## src/rtl/div_pkg.sv

```systemverilog
// Shared types and helpers for the divider issue/control stage.
package div_pkg;

    localparam int XLEN = 64;

    typedef enum logic [1:0] {
        IDLE = 2'd0,
        BUSY = 2'd1,
        DONE = 2'd2
    } div_state_e;

    // Pick quotient or remainder from {rem, quo}. W ops sign-extend bit 31,
    // and that includes the unsigned W variants.
    function automatic logic [XLEN-1:0] div_select(input logic [2*XLEN-1:0] res,
                                                   input logic             is_rem,
                                                   input logic             word);
        logic [XLEN-1:0] sel;
        sel = is_rem ? res[2*XLEN-1:XLEN] : res[XLEN-1:0];
        return word ? {{(XLEN-32){sel[31]}}, sel[31:0]} : sel;
    endfunction

endpackage

```

## src/rtl/div_result_cache.sv

```systemverilog
// Single-entry cache of the last completed divide: operands, flags and the
// full {rem, quo} result, so a DIV/REM pair on the same operands divides once.
module div_result_cache
    import div_pkg::*;
(
    input  logic              clk,
    input  logic              rst_n,
    input  logic              wr_en,
    input  logic [XLEN-1:0]   wr_rs1,
    input  logic [XLEN-1:0]   wr_rs2,
    input  logic              wr_unsigned,
    input  logic              wr_word,
    input  logic [2*XLEN-1:0] wr_result,
    input  logic [XLEN-1:0]   lk_rs1,
    input  logic [XLEN-1:0]   lk_rs2,
    input  logic              lk_unsigned,
    input  logic              lk_word,
    output logic              hit,
    output logic [2*XLEN-1:0] hit_result
);

    logic              vld_q;
    logic [XLEN-1:0]   rs1_q;
    logic [XLEN-1:0]   rs2_q;
    logic              uns_q;
    logic              word_q;
    logic [2*XLEN-1:0] res_q;

    // Entry storage; only reset clears the valid bit, flush leaves it alone.
    always_ff @(posedge clk or negedge rst_n) begin
        if (!rst_n) begin
            vld_q  <= 1'b0;
            rs1_q  <= '0;
            rs2_q  <= '0;
            uns_q  <= 1'b0;
            word_q <= 1'b0;
            res_q  <= '0;
        end else if (wr_en) begin
            vld_q  <= 1'b1;
            rs1_q  <= wr_rs1;
            rs2_q  <= wr_rs2;
            uns_q  <= wr_unsigned;
            word_q <= wr_word;
            res_q  <= wr_result;
        end
    end

    // Full tag compare; the REM/DIV choice is not part of the tag.
    always_comb begin
        hit        = vld_q && (rs1_q == lk_rs1) && (rs2_q == lk_rs2) &&
                     (uns_q == lk_unsigned) && (word_q == lk_word);
        hit_result = res_q;
    end

endmodule

```

## src/rtl/div_issue_ctrl.sv

```systemverilog
// Issue/sequencing control in front of the multi-cycle divider.
// Optional feature macro: DIV_RESULT_CACHE_EN (last-result cache, IDLE->DONE on hit).
module div_issue_ctrl
    import div_pkg::*;
#(
    parameter int TAG_W = 5
) (
    input  logic              clk,
    input  logic              rst_n,
    input  logic              in_valid,
    output logic              in_ready,
    input  logic              in_is_rem,
    input  logic              in_unsigned,
    input  logic              in_word,
    input  logic [XLEN-1:0]   in_rs1,
    input  logic [XLEN-1:0]   in_rs2,
    input  logic [TAG_W-1:0]  in_tag,
    input  logic              flush,
    output logic              div_valid,
    output logic              div_sign,
    output logic              div_32,
    output logic [XLEN-1:0]   div_rs1,
    output logic [XLEN-1:0]   div_rs2,
    input  logic              div_ready,
    input  logic [2*XLEN-1:0] div_result,
    output logic              out_valid,
    input  logic              out_ready,
    output logic [XLEN-1:0]   out_data,
    output logic [TAG_W-1:0]  out_tag,
    output logic              busy
);

    div_state_e state, state_nxt;
    logic       is_rem_q;
    logic       accept;
    logic       finish;
    logic       cache_hit;
    logic [XLEN-1:0] hit_data;

    assign accept = (state == IDLE) && in_valid && !flush;
    // A flush coinciding with div_ready throws the result away.
    assign finish = (state == BUSY) && div_ready && !flush;

`ifdef DIV_RESULT_CACHE_EN
    logic [2*XLEN-1:0] cache_result;

    div_result_cache u_cache (
        .clk         (clk),
        .rst_n       (rst_n),
        .wr_en       (finish),
        .wr_rs1      (div_rs1),
        .wr_rs2      (div_rs2),
        .wr_unsigned (!div_sign),
        .wr_word     (div_32),
        .wr_result   (div_result),
        .lk_rs1      (in_rs1),
        .lk_rs2      (in_rs2),
        .lk_unsigned (in_unsigned),
        .lk_word     (in_word),
        .hit         (cache_hit),
        .hit_result  (cache_result)
    );

    assign hit_data = div_select(cache_result, in_is_rem, in_word);
`else
    assign cache_hit = 1'b0;
    assign hit_data  = '0;
`endif

    // State register.
    always_ff @(posedge clk or negedge rst_n) begin
        if (!rst_n) state <= IDLE;
        else        state <= state_nxt;
    end

    // Next state and state-decoded outputs; flush overrides everything.
    always_comb begin
        state_nxt = state;
        in_ready  = 1'b0;
        div_valid = 1'b0;
        out_valid = 1'b0;
        busy      = (state != IDLE);
        case (state)
            IDLE: begin
                in_ready = 1'b1;
                if (accept) state_nxt = cache_hit ? DONE : BUSY;
            end
            BUSY: begin
                div_valid = 1'b1;
                if (div_ready) state_nxt = DONE;
            end
            DONE: begin
                out_valid = 1'b1;
                if (out_ready) state_nxt = IDLE;
            end
            default: state_nxt = IDLE;
        endcase
        if (flush) state_nxt = IDLE;
    end

    // Operand/flag capture on accept; held constant while the divider runs.
    always_ff @(posedge clk or negedge rst_n) begin
        if (!rst_n) begin
            div_rs1  <= '0;
            div_rs2  <= '0;
            div_sign <= 1'b0;
            div_32   <= 1'b0;
            is_rem_q <= 1'b0;
            out_tag  <= '0;
        end else if (accept) begin
            div_rs1  <= in_rs1;
            div_rs2  <= in_rs2;
            div_sign <= !in_unsigned;
            div_32   <= in_word;
            is_rem_q <= in_is_rem;
            out_tag  <= in_tag;
        end
    end

    // Result register: loaded from the cache on a hit or from the divider.
    always_ff @(posedge clk or negedge rst_n) begin
        if (!rst_n)                  out_data <= '0;
        else if (accept && cache_hit) out_data <= hit_data;
        else if (finish)             out_data <= div_select(div_result, is_rem_q, div_32);
    end

endmodule

```

## config.mk

```make
export PLATFORM = ihp-sg13g2
export DESIGN_NAME = div_issue_ctrl
export DESIGN_NICKNAME = d
export VERILOG_FILES = /design/src/rtl/div_pkg.sv /design/src/rtl/div_result_cache.sv /design/src/rtl/div_issue_ctrl.sv
export SDC_FILE = /design/constraint.sdc
export NUM_CORES = 1
export LEC_CHECK = 0
export BUFFER_PORTS_ARGS = -buffer_cell sg13g2_buf_2
export CORE_ASPECT_RATIO = 1.5
export CORE_MARGIN = 20
export CORE_UTILIZATION = 43
export DETAILED_ROUTE_END_ITERATION = 6
export PLACE_DENSITY = 0.81
export SYNTH_ARGS = -nofsm -noshare
export SYNTH_HDL_FRONTEND = slang
export SYNTH_SLANG_ARGS = --single-unit
```

## constraint.sdc

```tcl
create_clock -name clk -period 1 [get_ports clk]
set_input_delay 0.15 -clock clk [delete_from_list [all_inputs] [get_ports clk]]
set_output_delay 0.15 -clock clk [all_outputs]
set_load 0.03 [all_outputs]
```

==> summary.md <==
| Metric | Value |
|---|---|
| Status | complete, but fails checks |
| Failing checks | setup timing |
| Clock sinks | 202 |
| Ant diodes | 0 |
| Clk slew on worst S/H paths | 0.03 ns |
| RSZ-0062 raised after global routing | yes |
| Synth top area cells | dfrbpq_1 62%, mux2_1 34%, buf_4 1.1%, buf_2 0.69%, buf_8 0.59% |
| Clock power frac | 0.236 |
| Worst path arrival time | 1.33 ns |
| DRC | 0 |
| Syn. warnings | 1 |
| Synth unique cells | 17 |
| Core area | 36100 µm² |
| Slowest cell on the critical path | dfrbpq_2 |
| Fin. Hold Viols | 0 |
| Die area | 54200 µm² |
| Fin Setup TNS | -15.95 ns |
| Vias in the first global route | 7081 |
| Startpoint types | flip-flop |
| Most common library cells after synthesis | 297 x mux2_1, 202 x dfrbpq_1, 12 x buf_2, 12 x buf_4, 8 x buf_1 |
| Main flop type after synthesis | dfrbpq_1 |
| Cell Rows | 61 |
| Die height | 275 µm |
| R2R cell count | 8 |
| Final antenna-violating net count | 0 |
| Syn_nets | 818 |
| Grt total ovfl | 0 |
| Die W | 197 µm |
| CTS tree | done |
| Max Slew Vio Count | 0 |
| Layout Cells excl Fill | 1151 |
| Nets | 1420 |
| Metal4 Wirelength | 560 µm |
| Buf+Inv Stages, Crit Path | 5 |
| DR WL/cell | 36.2 µm |
| Worst path cell trace | or2_2 -> inv_4 -> nand3b_1 -> buf_8 -> buf_16 -> buf_4 -> buf_4 -> mux2_1 |
| Fraction of layout cells with a size suffix above 1 | 0.532 |
| Maximum VDD drop | 10.8 mV |
| WL final | 41700 µm |
| Worst Skew | 0.00715 ns |
| Clock root cell | buf_8 |
| Top-count cell post-synth | mux2_1 |
| Vias per cell | 5.55 |
| Register area share after synthesis | 0.623 |
| Number of max-fanout violations in the final report | 0 |
| Period minus WS final | 1.17 ns |
| Worst skew pair latency | 0.29 ns |
| Synth-to-layout area growth | 48.7% |
| Total CTS buffers | 31 |
| Hold Path Class | in2reg |
| Placed insts | 1106 |
| Port bufs | 472 |
| Largest net degree at the start of global routing | 9 |
| Final worst slack | -0.165 ns |
| Critical path type | reg2reg |
| Final Hold Slack | 0.0511 ns |
| Crit-path leading delay family | buffers and inverters |
| Share of the synthesized area in the top cell type | 0.623 |
| Starting Density | 0.440 |
| Metal3 Wirelength | 18000 µm |
| DRT Pass-1 Iters | 4 |
| Sw Share | 0.242 |
| Fill cells | 1522 |
| CP most frequent cell | buf_4 |
| CP peak stage delay | 0.18 ns |
| CTS Hold Bufs | 0 |
| Clk buf depth | 3 |
| Final worst path period share | 1.17 |
| Power per Cell Area | 1220 nW/µm² |
| Io pins | 473 |
| Tapcells | 0 |
| Crit end category | flip-flop |
| Slew @ Worst Pin | 0.199 ns |
| Leakage | 1050 nW |
| Reg power frac | 0.504 |
| Worst slack, placed | -0.292 ns |
| Cell area after synthesis | 15900 µm² |
| WL Metal2 | 23200 µm |
| Switching power | 6.95 mW |
| Initial DRC Count | 276 |
| Synth Area per Inst | 29.0 µm² |
| Synthesized instance count | 548 |
| H-tree Lvls | 2 |
| Vias post-DR | 6393 |
| GRT Resource Usage Total | 0.0971 |
| Final setup fails | 171 |
| First-pass GRT wire length | 58600 µm |
| Initial antenna violation count | 0 |
| Hold depth | 2 |
| Global placement routability congestion | 0.631 |
| Flops & latches, synth | 202 |
| Worst Path Required | 1.17 ns |
| Maxcap violations | 0 |
| Internal cell power | 21.8 mW |
| Crit-path max FO | 7 |
| Maximum clock rate | 0.858 GHz |
| Synth area leader | dfrbpq_1 |
| Slew HR | 0.920 |
| CP Depth | 8 |
| Logic gate share of total power | 0.260 |
| DP Wirelength | 35200 µm |
## metrics by stage
stage	power (mW)	cell area, µm²	util
floorplan	18.6	15900	-
CTS	28.8	23300	0.647
global route	29.6	23600	0.654
finish	28.8	23600	0.654
detailed placement	21.9	21400	0.593
global placement	21.8	21400	0.593
## cell type report
type / instances / area [µm²] / area share
Multi-Input combinational cell: 306 / 5500 / 0.233
Timing Repair Buffer: 606 / 6750 / 0.286
Sequential cell: 202 / 9900 / 0.420
Inverter: 3 / 21.8 / 0.000923
Clock buffer: 34 / 1430 / 0.0607
## cells by family after synthesis
group,Yosys count,synth area share
and+or+nand+nor,8,0.00503
buffers and inverters,40,0.0314
AOI/OAI and AO/OA,1,0.000800
muxes,297,0.339
DFF,202,0.623
## state kept, by name, indices dropped and copies added, names as in the netlist
register,flops
div_rs1,64
div_rs2,64
out_data,64
out_tag,5
state,2
div_32,1
div_sign,1
is_rem_q,1
## power by group through the flow
stage,Combinational [mW],Clock (mW),Sequential [mW]
finish,7.48,6.79,14.5
global route,7.84,7.12,14.7
CTS,7.44,6.87,14.5
detailed placement,7.32,0,14.6
global placement,7.22,0,14.5
floorplan,2.21,0,16.4
## path summary, 6_finish.rpt
kind / start / end / slack (ns)
worst max-delay path: state[1] / div_rs2[56] / -0.17
max in group asynchronous: rst_n / div_rs1[50] / 0.42
min in group asynchronous: rst_n / div_rs2[4] / 0.12
worst max register to register: state[1] / div_rs2[56] / -0.17
worst min register to register: div_rs1[61] / div_rs1[61] / 0.31
worst min-delay path: in_word / div_32 / 0.05
## metal layers
layer   share of wire  track usage
Metal5              0            0
Metal4          0.013      0.00292
Metal3           0.43        0.148
Metal2           0.56        0.248
## cell usage in the layout, fill, tap and decap left out
cell type | netlist | layout
buf_2 | 12 | 496
mux2_1 | 297 | 296
dfrbpq_1 | 202 | 198
buf_8 | 4 | 50
buf_16 | 1 | 46
buf_1 | 8 | 39
buf_4 | 12 | 9
dfrbpq_2 | 0 | 4
nor2b_2 | 0 | 2
inv_1 | 2 | 2
or2_2 | 0 | 1
inv_4 | 0 | 1
nand3b_1 | 1 | 1
mux2_2 | 0 | 1
nand2_2 | 0 | 1
nor3_2 | 1 | 1
nor3_1 | 1 | 1
nor2_1 | 1 | 1
a21o_1 | 1 | 1
## repair_timing
action                                  4_1_cts  5_1_grt
pin swaps                                     3        2
resized for setup                            43       27
setup buffers                                 7        5
gates cloned                                  0        0
endpoints found under the setup margin      187      200
Note: power is estimated with default switching activity, not from simulation.
